### src/rtl/alu_pkg.sv
// Shared ALU opcode and control-state definitions.
// Imported by seq_alu and its iterative datapath.
package alu_pkg;

  typedef enum logic [3:0] {
    OP_ADD   = 4'd0,
    OP_SUB   = 4'd1,
    OP_AND   = 4'd2,
    OP_OR    = 4'd3,
    OP_XOR   = 4'd4,
    OP_SLT   = 4'd5,
    OP_SLTU  = 4'd6,
    OP_SLL   = 4'd7,
    OP_SRL   = 4'd8,
    OP_SRA   = 4'd9,
    OP_MUL   = 4'd10,
    OP_MULHU = 4'd11,
    OP_DIVU  = 4'd12,
    OP_REMU  = 4'd13
  } alu_op_e;

  typedef enum logic [1:0] {
    IDLE = 2'd0,
    MUL  = 2'd1,
    DIV  = 2'd2
  } state_e;

  localparam int unsigned UNDEF_LO = 14;
  localparam int unsigned UNDEF_HI = 15;

endpackage

### src/rtl/alu_iter.sv
// Bit-serial engine: shift-add multiply or restoring divide.
// hi/lo share storage: product hi/lo, or remainder/quotient.
module alu_iter
  import alu_pkg::*;
#(
  parameter int DATA_WIDTH = 32
) (
  input  logic                  clk,
  input  logic                  rst_n,
  input  logic                  start_i,
  input  logic                  div_i,
  input  logic [DATA_WIDTH-1:0] a_i,
  input  logic [DATA_WIDTH-1:0] b_i,
  output logic                  done_o,
  output logic [DATA_WIDTH-1:0] hi_o,
  output logic [DATA_WIDTH-1:0] lo_o
);

  localparam int W  = DATA_WIDTH;
  localparam int CW = $clog2(DATA_WIDTH) + 1;
  localparam logic [CW-1:0] LAST = CW'(W - 1);

  logic          busy_q;
  logic          div_q;
  logic [CW-1:0] cnt_q;
  logic [W-1:0]  hi_q, hi_d;
  logic [W-1:0]  lo_q, lo_d;
  logic [W-1:0]  m_q;
  logic [W:0]    sum;
  logic [W:0]    rr;
  logic [W:0]    diff;
  logic          ge;

  always_comb begin
    sum  = {1'b0, hi_q} + {1'b0, lo_q[0] ? m_q : '0};
    rr   = {hi_q, lo_q[W-1]};
    diff = rr - {1'b0, m_q};
    ge   = !diff[W];
    hi_d = hi_q;
    lo_d = lo_q;
    if (div_q) begin
      // A zero divisor always subtracts: quotient all ones, rem = dividend.
      hi_d = ge ? diff[W-1:0] : rr[W-1:0];
      lo_d = {lo_q[W-2:0], ge};
    end else begin
      hi_d = sum[W:1];
      lo_d = {sum[0], lo_q[W-1:1]};
    end
  end

  assign done_o = busy_q && (cnt_q == LAST);
  assign hi_o   = hi_d;
  assign lo_o   = lo_d;

  always_ff @(posedge clk or negedge rst_n) begin
    if (!rst_n) begin
      busy_q <= 1'b0;
      div_q  <= 1'b0;
      cnt_q  <= '0;
      hi_q   <= '0;
      lo_q   <= '0;
      m_q    <= '0;
    end else if (start_i) begin
      busy_q <= 1'b1;
      div_q  <= div_i;
      cnt_q  <= '0;
      hi_q   <= '0;
      lo_q   <= a_i;
      m_q    <= b_i;
    end else if (busy_q) begin
      hi_q <= hi_d;
      lo_q <= lo_d;
      if (done_o) begin
        busy_q <= 1'b0;
        cnt_q  <= '0;
      end else begin
        cnt_q <= cnt_q + 1'b1;
      end
    end
  end

endmodule

### src/rtl/seq_alu.sv
// Handshaked ALU: 1-cycle logic ops, DATA_WIDTH-cycle mul/div.
// Results are held until the consumer takes them.
module seq_alu
  import alu_pkg::*;
#(
  parameter int DATA_WIDTH = 32,
  parameter int CTRL_WIDTH = 4
) (
  input  logic                  clk,
  input  logic                  rst_n,
  input  logic                  in_valid,
  output logic                  in_ready,
  input  logic [DATA_WIDTH-1:0] ALUop1,
  input  logic [DATA_WIDTH-1:0] ALUop2,
  input  logic [CTRL_WIDTH-1:0] ALUctrl,
  output logic                  out_valid,
  input  logic                  out_ready,
  output logic [DATA_WIDTH-1:0] ALUout,
  output logic                  EQ,
  output logic                  err
);

  localparam int W  = DATA_WIDTH;
  localparam int SW = $clog2(DATA_WIDTH);
  localparam int C  = CTRL_WIDTH;

  localparam logic [C-1:0] C_ADD   = C'(OP_ADD);
  localparam logic [C-1:0] C_SUB   = C'(OP_SUB);
  localparam logic [C-1:0] C_AND   = C'(OP_AND);
  localparam logic [C-1:0] C_OR    = C'(OP_OR);
  localparam logic [C-1:0] C_XOR   = C'(OP_XOR);
  localparam logic [C-1:0] C_SLT   = C'(OP_SLT);
  localparam logic [C-1:0] C_SLTU  = C'(OP_SLTU);
  localparam logic [C-1:0] C_SLL   = C'(OP_SLL);
  localparam logic [C-1:0] C_SRL   = C'(OP_SRL);
  localparam logic [C-1:0] C_SRA   = C'(OP_SRA);
  localparam logic [C-1:0] C_MUL   = C'(OP_MUL);
  localparam logic [C-1:0] C_MULHU = C'(OP_MULHU);
  localparam logic [C-1:0] C_DIVU  = C'(OP_DIVU);
  localparam logic [C-1:0] C_REMU  = C'(OP_REMU);
  localparam logic [C-1:0] C_UNDEF = C'(UNDEF_LO);

  state_e        state_q;
  logic          out_valid_q;
  logic [W-1:0]  out_q;
  logic          eq_q;
  logic          err_q;
  logic          eq_pend_q;
  logic          hi_sel_q;

  logic [W-1:0]  res;
  logic [SW-1:0] shamt;
  logic          eq_now;
  logic          is_mul, is_div, hi_sel, undef;
  logic          accept, start;
  logic          it_done;
  logic [W-1:0]  it_hi, it_lo;

  assign shamt  = ALUop2[SW-1:0];
  assign eq_now = (ALUop1 == ALUop2);
  assign is_mul = (ALUctrl == C_MUL) || (ALUctrl == C_MULHU);
  assign is_div = (ALUctrl == C_DIVU) || (ALUctrl == C_REMU);
  assign hi_sel = (ALUctrl == C_MULHU) || (ALUctrl == C_REMU);
  assign undef  = (ALUctrl >= C_UNDEF);

  assign in_ready = (state_q == IDLE) && (!out_valid_q || out_ready);
  assign accept   = in_valid && in_ready;
  assign start    = accept && (is_mul || is_div);

  always_comb begin
    res = '0;
    case (ALUctrl)
      C_ADD:  res = ALUop1 + ALUop2;
      C_SUB:  res = ALUop1 - ALUop2;
      C_AND:  res = ALUop1 & ALUop2;
      C_OR:   res = ALUop1 | ALUop2;
      C_XOR:  res = ALUop1 ^ ALUop2;
      C_SLT:  res = {{(W-1){1'b0}},
                     $signed(ALUop1) < $signed(ALUop2)};
      C_SLTU: res = {{(W-1){1'b0}}, ALUop1 < ALUop2};
      C_SLL:  res = ALUop1 << shamt;
      C_SRL:  res = ALUop1 >> shamt;
      C_SRA:  res = W'($signed(ALUop1) >>> shamt);
      default: res = '0;
    endcase
  end

  alu_iter #(.DATA_WIDTH(W)) u_iter (
    .clk    (clk),
    .rst_n  (rst_n),
    .start_i(start),
    .div_i  (is_div),
    .a_i    (ALUop1),
    .b_i    (ALUop2),
    .done_o (it_done),
    .hi_o   (it_hi),
    .lo_o   (it_lo)
  );

  always_ff @(posedge clk or negedge rst_n) begin
    if (!rst_n) begin
      state_q     <= IDLE;
      out_valid_q <= 1'b0;
      out_q       <= '0;
      eq_q        <= 1'b0;
      err_q       <= 1'b0;
      eq_pend_q   <= 1'b0;
      hi_sel_q    <= 1'b0;
    end else begin
      case (state_q)
        IDLE: begin
          if (start) begin
            // accept implies any held result is consumed on this edge
            state_q     <= is_mul ? MUL : DIV;
            out_valid_q <= 1'b0;
            eq_pend_q   <= eq_now;
            hi_sel_q    <= hi_sel;
          end else if (accept) begin
            out_valid_q <= 1'b1;
            out_q       <= res;
            eq_q        <= eq_now;
            err_q       <= undef;
          end else if (out_ready) begin
            out_valid_q <= 1'b0;
          end
        end
        MUL, DIV: begin
          if (it_done) begin
            state_q     <= IDLE;
            out_valid_q <= 1'b1;
            out_q       <= hi_sel_q ? it_hi : it_lo;
            eq_q        <= eq_pend_q;
            err_q       <= 1'b0;
          end
        end
        default: state_q <= IDLE;
      endcase
    end
  end

  assign out_valid = out_valid_q;
  assign ALUout    = out_q;
  assign EQ        = eq_q;
  assign err       = err_q;

endmodule

### config.mk
export PLATFORM = asap7
export DESIGN_NAME = seq_alu
export DESIGN_NICKNAME = d
export VERILOG_FILES = /design/src/rtl/alu_pkg.sv /design/src/rtl/alu_iter.sv /design/src/rtl/seq_alu.sv
export SDC_FILE = /design/constraint.sdc
export NUM_CORES = 1
export LEC_CHECK = 0
export BUFFER_PORTS_ARGS = -buffer_cell BUFx2_ASAP7_75t_R
export CAP_MARGIN = 10
export CORE_MARGIN = 3
export CORE_UTILIZATION = 49
export CORNER = WC
export CTS_CLUSTER_SIZE = 16
export DETAILED_ROUTE_END_ITERATION = 7
export HOLD_SLACK_MARGIN = 2.0
export PLACE_DENSITY = 0.68
export SYNTH_ARGS = -nofsm -noshare
export SYNTH_HDL_FRONTEND = slang
export SYNTH_SLANG_ARGS = --single-unit
### constraint.sdc
# times in ps, capacitances in fF
create_clock -name clk -period 1218 [get_ports clk]
set_input_delay 243.6 -clock clk [delete_from_list [all_inputs] [get_ports clk]]
set_output_delay 243.6 -clock clk [all_outputs]
set_load 2 [all_outputs]
==> results.py, run 1 <==
metrics = {
    "run_status": {
        "status": "finished with violations",
        "violations": "max-slew violations",
    },
    "timing": {
        "worst_pin_slew_ps": 331,
        "setup_violations": 0,
        "rsz0062_at_grt": "false",
        "tns_ps": 0,
        "fin_crit_ps": 1025,
        "fmax_mhz": 976,
        "slew_viol_final": 15,
        "slew_headroom": -0.0336,
        "fin_crit_sh": 0.841,
        "finalHoldViolCount": 0,
        "skew_ps": 11.3,
    },
    "yosys": {
        "ys_seq_area_frac": 0.147,
        "synthFlopType": "DFFASRHQNx1",
        "synthCells": 3250,
        "ys_ff_latch": 143,
        "yosys_warnings": 1,
        "synthTopCellsByArea": "DFFASRHQNx1 (15%), AO21x1 (9.0%), OA211x2 (7.6%)",
        "netlist_area_um2": 369,
        "ys_types": 51,
        "synth.top_cell.area_share": 0.147,
        "syn_avg_cell_area_um2": 0.114,
        "async_flop_share": 1.00,
        "yosysTopAreaCell": "DFFASRHQNx1",
    },
    "worst_setup_path": {
        "worst_ep_arrival_time_ps": 1096,
        "cp_common_cell": "AO21x1",
        "criticalPathCategory": "in2reg",
        "crit_chain": "BUFx2 -> INVx2 -> AO21x1 -> OA211x2 -> OA31x2 -> OAI21x1 -> AO21x1 -> AO221x1 -> NAND3x1 -> AO21x1 -> AND2x2 -> FAx1 -> AO21x1 -> AO221x1 -> AOI21x1 -> OA21x2 -> OA211x2 -> OA21x2 -> OA221x2 -> AOI21x1",
        "required_ps": 1289,
        "crit_path_max_fanout": 8,
        "critPathMaxStageDelay_ps": 89,
        "endpoint_kind": "register",
        "crit_slowest_cell": "AO221x1",
        "start_kind": "input pin",
    },
    "clock_network": {
        "htreeDepth": 4,
        "cts-resized-gates": 0,
        "clockRootBuffer": "BUFx8",
        "insertion_delay_ps": 120,
        "ctsHoldBuffers": 0,
        "cts_tree": "done",
        "clk_pin_slew_ps": 22,
        "cts_buffer_depth": 2,
        "clock-sinks": 143,
        "post-cts-setup-buffers": 0,
        "numCtsBuffers": 17,
    },
    "route": {
        "wire_per_inst_um": 3.32,
        "route.detailed.drc": 0,
        "via_per_inst": 9.29,
        "vias": 32548,
        "ant_nets": 0,
        "routed_wl_um": 11600,
        "dr.pass1.iters": 6,
        "initialDrtViolationCount": 903,
    },
    "hold_path": {
        "min_path_type": "reg2reg",
    },
    "layout": {
        "drive_above_1_share": 0.428,
        "area_growth_pct": 2.51,
        "num_antenna_cells": 0,
        "nNetsFinal": 3316,
        "fillers": 3991,
        "design_area_um2": 378,
    },
    "floorplanning": {
        "initial_core_util": 0.499,
        "die_w_um": 33.4,
        "die-area_um2": 1120,
        "io_pins": 108,
        "fp.coreArea_um2": 739,
        "num_rows": 100,
        "die_h_um": 33.4,
    },
    "placement": {
        "gp_congestion": 0.663,
        "post-dp-hpwl_um": 9070,
        "postPlaceCellArea_um2": 369,
        "portBuffers": 107,
    },
    "pwr": {
        "powerDensity_nw_per_um2": 4100,
        "ir_drop_mv": 1.93,
        "power_leakage_nw": 3900,
    },
    "global_routing": {
        "grt_max_degree": 96,
        "gr-usage-all-layers": 0.119,
        "first_global_vias": 27566,
        "grt.overflow.total": 0,
        "grt_pass1_wl_um": 16600,
    },
    "job": {
        "drv_cap": 0,
    },
}
-- synth_stat cells, types with 12 or more instances --
cell type    number
AND2x2          294
AND3x1           73
AND4x1           29
AO21x1          378
AO221x1          60
AO22x1           15
AO32x1           14
AOI211x1         26
AOI21x1          98
BUFx2           263
BUFx3            33
DFFASRHQNx1     143
INVx1           224
MAJx2           107
NAND2x1         209
NAND3x1          12
NOR2x1          102
OA211x2         242
OA21x2          171
OA22x2           16
OA31x2           17
OAI21x1          59
OAI22x1          19
OR2x2           110
OR3x1           150
OR4x1            50
OR5x1            16
XNOR2x2         150
XOR2x2           49
-- power breakdown --
group	internal, mW	total, mW	switching [mW]
clock	0.0832	0.149	0.0659
sequential	0.179	0.277	0.0977
combinational	0.593	1.12	0.528
total	0.855	1.55	0.692
-- kinds of logic after synthesis --
kind of cell,Yosys count,synth area share
AOI/OAI and AO/OA,1176,0.365
and+or+nand+nor,1069,0.263
buffers and inverters,544,0.0949
xor gates and xnor gates,205,0.0893
DFF,143,0.147
adders and majority gates,112,0.0408
other,1,0.000118
-- routing by layer --
layer  part of all wire  track usage  wire length (um)
M2                 0.32        0.258              3710
M3                 0.49        0.243              5660
M4                 0.14       0.0337              1640
M5                0.052       0.0425               606
M6              0.00069            0                 8
M7               0.0014            0                16
-- sequential cells by signal (all words and copies together) (netlist names) --
signal	flops
u_iter.m_q	32
u_iter.busy_q	1
EQ	1
out_valid	1
state_q	2
u_iter.cnt_q	6
err	1
u_iter.div_q	1
u_iter.hi_q	32
eq_pend_q	1
ALUout	32
u_iter.lo_q	32
hi_sel_q	1
-- critical path: cells and delay by family --
| kind | cells | cell delay [ps] |
|---|---|---|
| AO/OA/AOI/OAI | 15 | 649 |
| buffers and inverters | 2 | 83 |
| AND/OR/NAND/NOR | 2 | 62 |
| adder cells (fa/ha/maj) | 1 | 52 |
-- layout by cell type, fill, tap and decap left out, drive strengths merged, types with 98 or more instances in the layout --
| master | count |
|---|---|
| DFFASRHQN | 143 |
| OA211 | 242 |
| OA21 | 171 |
| AO21 | 378 |
| XNOR2 | 156 |
| OR3 | 150 |
| NOR2 | 103 |
| BUF | 161 |
| AOI21 | 98 |
| MAJ | 107 |
| AND2 | 294 |
| TIEHI | 143 |
| INV | 233 |
| OR2 | 110 |
| NAND2 | 209 |
-- area by class of cell --
type / count / area [um2] / area share
clock buffer: 17 / 5.31 / 0.0140
inverter: 228 / 10.1 / 0.0268
clock inverter: 15 / 3.99 / 0.0106
multi-input combinational: 2562 / 280 / 0.740
tap: 251 / 7.32 / 0.0193
sequential: 143 / 54.2 / 0.143
timing repair buffer: 144 / 11.3 / 0.0300
tie: 143 / 6.25 / 0.0165
-- metrics by stage --
stage | utilization | worst slack (ps) | hold WS [ps] | total power, mW | std cells
floorplan | - | 174 | 79.6 | 1.29 | 3392
global placement | 0.499 | 108 | 85.7 | 1.38 | 3471
detailed placement | 0.499 | 101 | 85.9 | 1.38 | 3471
CTS | 0.512 | 215 | 85.6 | 1.54 | 3503
global route | 0.512 | 183 | 86.8 | 1.60 | 3503
finish | 0.512 | 193 | 85.2 | 1.55 | 3503
-- final timing paths --
path | start | endpoint | slack, ps | depth (start not counted)
worst max-delay path | ALUop1[1] | ALUout[31] | 193 | 20
worst min-delay path | ALUout[23] | ALUout[23] | 85 | 1
worst max register to register | u_iter.hi_q[19] | ALUout[25] | 279 | 11
worst min register to register | ALUout[23] | ALUout[23] | 85 | 1
max in group asynchronous | rst_n | err | 844 | 2
min in group asynchronous | rst_n | u_iter.hi_q[9] | 148 | 1
No activity file was read; power rests on OpenSTA's default activity.
==> run 2, diff against run 1 <==
ABC_AREA = 1   (was default)
PLACE_DENSITY = 0.7   (was 0.68)
clock period = 929 ps   (was 1218 ps; I/O delays follow)
==> results.py, run 2 <==
metrics = {
    "worst_setup_path": {
        "crit_slowest_cell": "DFFASRHQNx1",
        "crit_path_start": "u_iter.lo_q[31]",
        "endpoint_kind": "register",
        "critPathMaxStageDelay_ps": 120,
        "rr_startpoint": "u_iter.lo_q[31]",
        "worst_ep_arrival_time_ps": 925,
        "criticalPathCategory": "reg2reg",
        "critPathTopFamily": "compound AO/OA/AOI/OAI gates",
        "r2r_cells": 15,
        "r2r_end": "ALUout[10]",
        "rrSetupSlack_ps": 92,
        "crit_chain": "INVx1 -> NOR2x1 -> FAx1 -> OAI21x1 -> AOI21x1 -> NAND2x1 -> AOI21x1 -> OAI21x1 -> NAND3x1 -> NAND2x2 -> BUFx5 -> AO21x1 -> OAI21x1 -> OAI21x1 -> AOI21x1",
        "setup.worst_path.end": "ALUout[10]",
        "required_ps": 1017,
        "cp_common_cell": "OAI21x1",
        "critPathBufInv": 2,
        "start_kind": "register",
        "crit_path_max_fanout": 21,
        "cp_num_cells": 15,
    },
    "route": {
        "dr.pass1.iters": 4,
        "initialDrtViolationCount": 743,
        "via_per_inst": 8.22,
        "wire_per_inst_um": 3.04,
        "route.detailed.drc": 0,
        "drt-m2-wl_um": 3780,
        "ant_nets": 0,
        "vias": 32668,
        "wl_m3_um": 5940,
        "wl_m4_um": 1700,
        "routed_wl_um": 12100,
        "top_layer": "M7",
    },
    "global_routing": {
        "gr-usage-all-layers": 0.123,
        "grt.overflow.total": 0,
        "grt_max_degree": 66,
        "grt_pass1_wl_um": 17200,
        "first_global_vias": 28208,
    },
    "yosys": {
        "syn_avg_cell_area_um2": 0.106,
        "async_flop_share": 1.00,
        "yosys_warnings": 1,
        "ys_ff_latch": 143,
        "synthFlopType": "DFFASRHQNx1",
        "yosysMostFrequentCell": "NOR2x1",
        "synth.top_cell.area_share": 0.143,
        "synthCells": 3565,
        "ys_seq_area_frac": 0.143,
        "netlist_area_um2": 380,
        "synth_common_cells": "NOR2x1 (472), INVx1 (436), NAND2x1 (411)",
        "yosysTopAreaCell": "DFFASRHQNx1",
        "synthTopCellsByArea": "DFFASRHQNx1 (14%), AOI21x1 (12%), NOR2x1 (11%)",
        "ys_types": 42,
    },
    "floorplanning": {
        "fp.coreArea_um2": 766,
        "die_h_um": 33.8,
        "die-area_um2": 1140,
        "io_pins": 108,
        "die_w_um": 33.8,
        "initial_core_util": 0.496,
        "num_rows": 102,
    },
    "hold_path": {
        "min_path_type": "in2async",
    },
    "timing": {
        "slew_viol_final": 0,
        "fmax_mhz": 1190,
        "finalHoldViolCount": 0,
        "slew_headroom": 0.159,
        "fin_crit_ps": 837,
        "skew_ps": 14.3,
        "tns_ps": 0,
        "rsz0062_at_grt": "false",
        "whs_ps": 72.2,
        "fin_crit_sh": 0.901,
        "setup_violations": 0,
        "worst_pin_slew_ps": 269,
    },
    "clock_network": {
        "cts-resized-gates": 0,
        "htreeDepth": 4,
        "clockRootBuffer": "BUFx8",
        "post-cts-setup-buffers": 0,
        "cts_buffer_depth": 2,
        "ctsHoldBuffers": 0,
        "clock-sinks": 143,
        "numCtsBuffers": 17,
        "clk_pin_slew_ps": 20,
        "cts_tree": "done",
        "insertion_delay_ps": 126,
    },
    "layout": {
        "fillers": 4455,
        "fin_cells": 3972,
        "final_util": 0.520,
        "layout_common_cells": "NOR2x1 (472), INVx1 (428), NAND2x1 (411), AOI21x1 (394), AO21x1 (354)",
        "num_antenna_cells": 0,
        "area_growth_pct": 4.97,
        "layout_commonest_cell": "NOR2x1",
        "drive_above_1_share": 0.199,
        "nNetsFinal": 3780,
    },
    "placement": {
        "gp_congestion": 0.691,
        "dp_cells": 3940,
        "post-dp-hpwl_um": 10100,
        "portBuffers": 107,
    },
    "pwr": {
        "power_leakage_nw": 4060,
        "powerDensity_nw_per_um2": 4440,
        "ir_drop_mv": 1.95,
    },
    "job": {
        "drv_cap": 0,
    },
    "run_status": {
        "status": "complete, no violations",
    },
}
[run 2: cells by family after synthesis]
logic type / share of synthesized area
xor gates and xnor gates: 0.0579
buffers and inverters: 0.0925
DFF: 0.143
and+or+nand+nor: 0.320
AOI/OAI and AO/OA: 0.384
adders and majority gates: 0.00303
other: 0.000115
[run 2: how the worst min path moves through the flow]
stage,start,to,depth (start not counted)
2_1_floorplan,u_iter.busy_q,u_iter.busy_q,1
3_3_place_gp,ALUout[27],ALUout[27],3
3_5_place_dp,ALUout[7],ALUout[7],3
4_1_cts,rst_n,u_iter.lo_q[27],1
5_1_grt,rst_n,u_iter.lo_q[27],1
6_report,rst_n,u_iter.lo_q[27],1
[run 2: layer usage]
metal / vias to the layer above / global-route usage
M7: - / 0.00101
M6: 7 / 0
M5: 15 / 0.0428
M4: 317 / 0.0414
M3: 2534 / 0.256
M2: 17868 / 0.255
M1: 11927 / -
[run 2: worst reg2reg max path, stage by stage (launching register included)]
cell and delay [ps]:
DFFASRHQNx1 120, INVx1 61, NOR2x1 36, FAx1 85
OAI21x1 50, AOI21x1 45, NAND2x1 25, AOI21x1 39
OAI21x1 34, NAND3x1 41, NAND2x2 51, BUFx5 72
AO21x1 62, OAI21x1 37, OAI21x1 27, AOI21x1 23
[run 2: cell type report]
type,instances,area (um2),area share
Inverter,451,20.2,0.0506
Tie cell,143,6.25,0.0157
Clock buffer,21,6.04,0.0151
Tap cell,256,7.46,0.0187
Timing Repair Buffer,159,12.3,0.0310
Sequential cell,143,54.2,0.136
Multi-Input combinational cell,2788,290,0.728
Clock inverter,11,1.78,0.00446
[run 2: power by group]
part           switching [mW]  total, mW  internal (mW)
Combinational           0.796       1.29          0.492
Sequential             0.0753      0.290          0.215
Clock                  0.0748      0.190          0.115
Total                   0.946       1.77          0.821
[run 2: through the flow]
step	instance area, um2	setup slack (ps)	power [mW]
global placement	391	56.4	1.56
floorplan	386	153	1.40
finish	399	92.0	1.77
detailed placement	391	46.7	1.57
global route	399	74.2	1.83
CTS	399	105	1.76
==> run 3, diff against run 2 <==
PLACE_DENSITY = 0.68   (was 0.7)
SETUP_SLACK_MARGIN = 40.0   (was default)
clock period = 870 ps   (was 929 ps; I/O delays follow)
==> results.py, run 3 (synthesis results as in run 2) <==
metrics = {
    "layout": {
        "fin_cells": 4004,
        "num_antenna_cells": 0,
        "nNetsFinal": 3812,
        "regArea_um2": 54.2,
        "multi_input_area_um2": 290,
        "area_growth_pct": 5.55,
        "layout_commonest_cell": "NOR2x1",
        "fillers": 4618,
        "layout_common_cells": "NOR2x1 (472), INVx1 (428), NAND2x1 (411), AOI21x1 (394), AO21x1 (354)",
        "drive_above_1_share": 0.206,
    },
    "floorplanning": {
        "die_h_um": 33.8,
        "fp.coreArea_um2": 766,
        "die-area_um2": 1140,
        "die_w_um": 33.8,
        "num_rows": 102,
        "io_pins": 108,
        "initial_core_util": 0.496,
    },
    "worst_setup_path": {
        "criticalPathCategory": "reg2reg",
        "r2r_cells": 14,
        "required_ps": 950,
        "critPathBufInv": 3,
        "start_kind": "register",
        "critPathMaxStageDelay_ps": 147,
        "endpoint_kind": "register",
        "rrSetupSlack_ps": 70,
        "crit_slowest_cell": "DFFASRHQNx1",
        "cp_common_cell": "OAI21x1",
        "critPathTopFamily": "compound AO/OA/AOI/OAI gates",
        "worst_ep_arrival_time_ps": 880,
        "rr_startpoint": "u_iter.m_q[14]",
        "crit_path_max_fanout": 22,
        "crit_chain": "XNOR2x2 -> NAND2x1 -> NOR2x1 -> INVx2 -> OAI21x1 -> INVx1 -> AOI21x1 -> OAI21x1 -> NAND2x2 -> BUFx3 -> NOR2x1 -> OAI22x1 -> OAI21x1 -> AOI21x1",
        "r2r_end": "ALUout[1]",
    },
    "global_routing": {
        "grt_pass1_wl_um": 17500,
        "grt_max_degree": 69,
        "grt.overflow.total": 0,
        "first_global_vias": 28421,
        "gr-usage-all-layers": 0.125,
    },
    "pwr": {
        "clkPwrFrac": 0.104,
        "netSwitchingFraction": 0.533,
        "ir_drop_mv": 2.50,
        "seq_power_share": 0.159,
        "switching_power_mw": 1.01,
        "powerDensity_nw_per_um2": 4750,
        "internal_power_mw": 0.885,
        "combPwrFrac": 0.737,
        "power_leakage_nw": 4110,
        "total_power_mw": 1.90,
    },
    "clock_network": {
        "clockRootBuffer": "BUFx8",
        "post-cts-setup-buffers": 0,
        "cts-resized-gates": 0,
        "ctsHoldBuffers": 0,
        "clock-sinks": 143,
        "clk_pin_slew_ps": 19,
        "htreeDepth": 4,
        "numCtsBuffers": 17,
        "cts_buffer_depth": 2,
        "cts_tree": "done",
        "insertion_delay_ps": 121,
    },
    "route": {
        "wire_per_inst_um": 3.09,
        "vias": 33186,
        "ant_nets": 0,
        "via_per_inst": 8.29,
        "initialDrtViolationCount": 638,
        "dr.pass1.iters": 4,
        "routed_wl_um": 12400,
        "route.detailed.drc": 0,
    },
    "timing": {
        "finalHoldViolCount": 0,
        "rsz0062_at_grt": "false",
        "tns_ps": 0,
        "slew_headroom": 0.262,
        "slew_viol_final": 0,
        "setup_violations": 0,
        "fmax_mhz": 1250,
        "worst_pin_slew_ps": 236,
        "fin_crit_ps": 800,
        "skew_ps": 11.9,
        "fin_crit_sh": 0.920,
    },
    "placement": {
        "portBuffers": 107,
        "post-dp-hpwl_um": 10400,
        "gp_congestion": 0.703,
        "dp_cells": 3972,
    },
    "hold_path": {
        "min_path_type": "in2async",
    },
    "run_status": {
        "status": "complete, no violations",
    },
    "job": {
        "drv_cap": 0,
    },
}
[run 3: worst reg2reg max path, stage by stage, from the launching register on]
cell,delay [ps]
DFFASRHQNx1,147
XNOR2x2,75
NAND2x1,18
NOR2x1,32
INVx2,24
OAI21x1,48
INVx1,31
AOI21x1,32
OAI21x1,33
NAND2x2,99
BUFx3,98
NOR2x1,31
OAI22x1,38
OAI21x1,31
AOI21x1,24
[run 3: cell type report]
type	count	area share
multi-input combinational	2788	0.724
sequential	143	0.135
inverter	451	0.0503
timing repair buffer	191	0.0374
tap	256	0.0186
tie	143	0.0156
clock buffer	22	0.0154
clock inverter	10	0.00284
[run 3: metal layers]
layer | share of wire | GRT usage | routed length (um) | vias up
M7 | 0 | 0 | 0 | -
M6 | 0.00049 | 0 | 6 | 2
M5 | 0.050 | 0.0418 | 616 | 6
M4 | 0.13 | 0.0380 | 1620 | 304
M3 | 0.50 | 0.264 | 6160 | 2602
M2 | 0.32 | 0.263 | 3960 | 18282
M1 | - | - | - | 11990
[run 3: how the worst max path moves through the flow]
stage,from,end,cells past startpoint
6_report,u_iter.m_q[14],ALUout[1],14
4_1_cts,u_iter.m_q[13],ALUout[1],14
3_3_place_gp,ALUop1[8],ALUout[31],16
5_1_grt,u_iter.m_q[14],ALUout[1],14
2_1_floorplan,ALUop1[10],ALUout[31],16
3_5_place_dp,ALUop1[8],ALUout[31],16
[run 3: power groups by stage]
| stage | clock network, mW | logic (mW) | registers [mW] |
|---|---|---|---|
| 2_1_floorplan | 0 | 1.22 | 0.280 |
| 3_3_place_gp | 0 | 1.38 | 0.303 |
| 3_5_place_dp | 0 | 1.38 | 0.304 |
| 4_1_cts | 0.199 | 1.39 | 0.301 |
| 5_1_grt | 0.205 | 1.46 | 0.307 |
| 6_report | 0.198 | 1.40 | 0.303 |
[run 3: per-stage QoR]
stage / setup WS (ps) / hold WS, ps / cell area [um2] / util
2_1_floorplan: 106 / 96.5 / 386 / -
3_3_place_gp: 26.7 / 102 / 393 / 0.514
3_5_place_dp: 22.1 / 102 / 393 / 0.514
4_1_cts: 88.1 / 72.5 / 401 / 0.523
5_1_grt: 50.2 / 75.0 / 401 / 0.523
6_report: 69.5 / 78.7 / 401 / 0.523
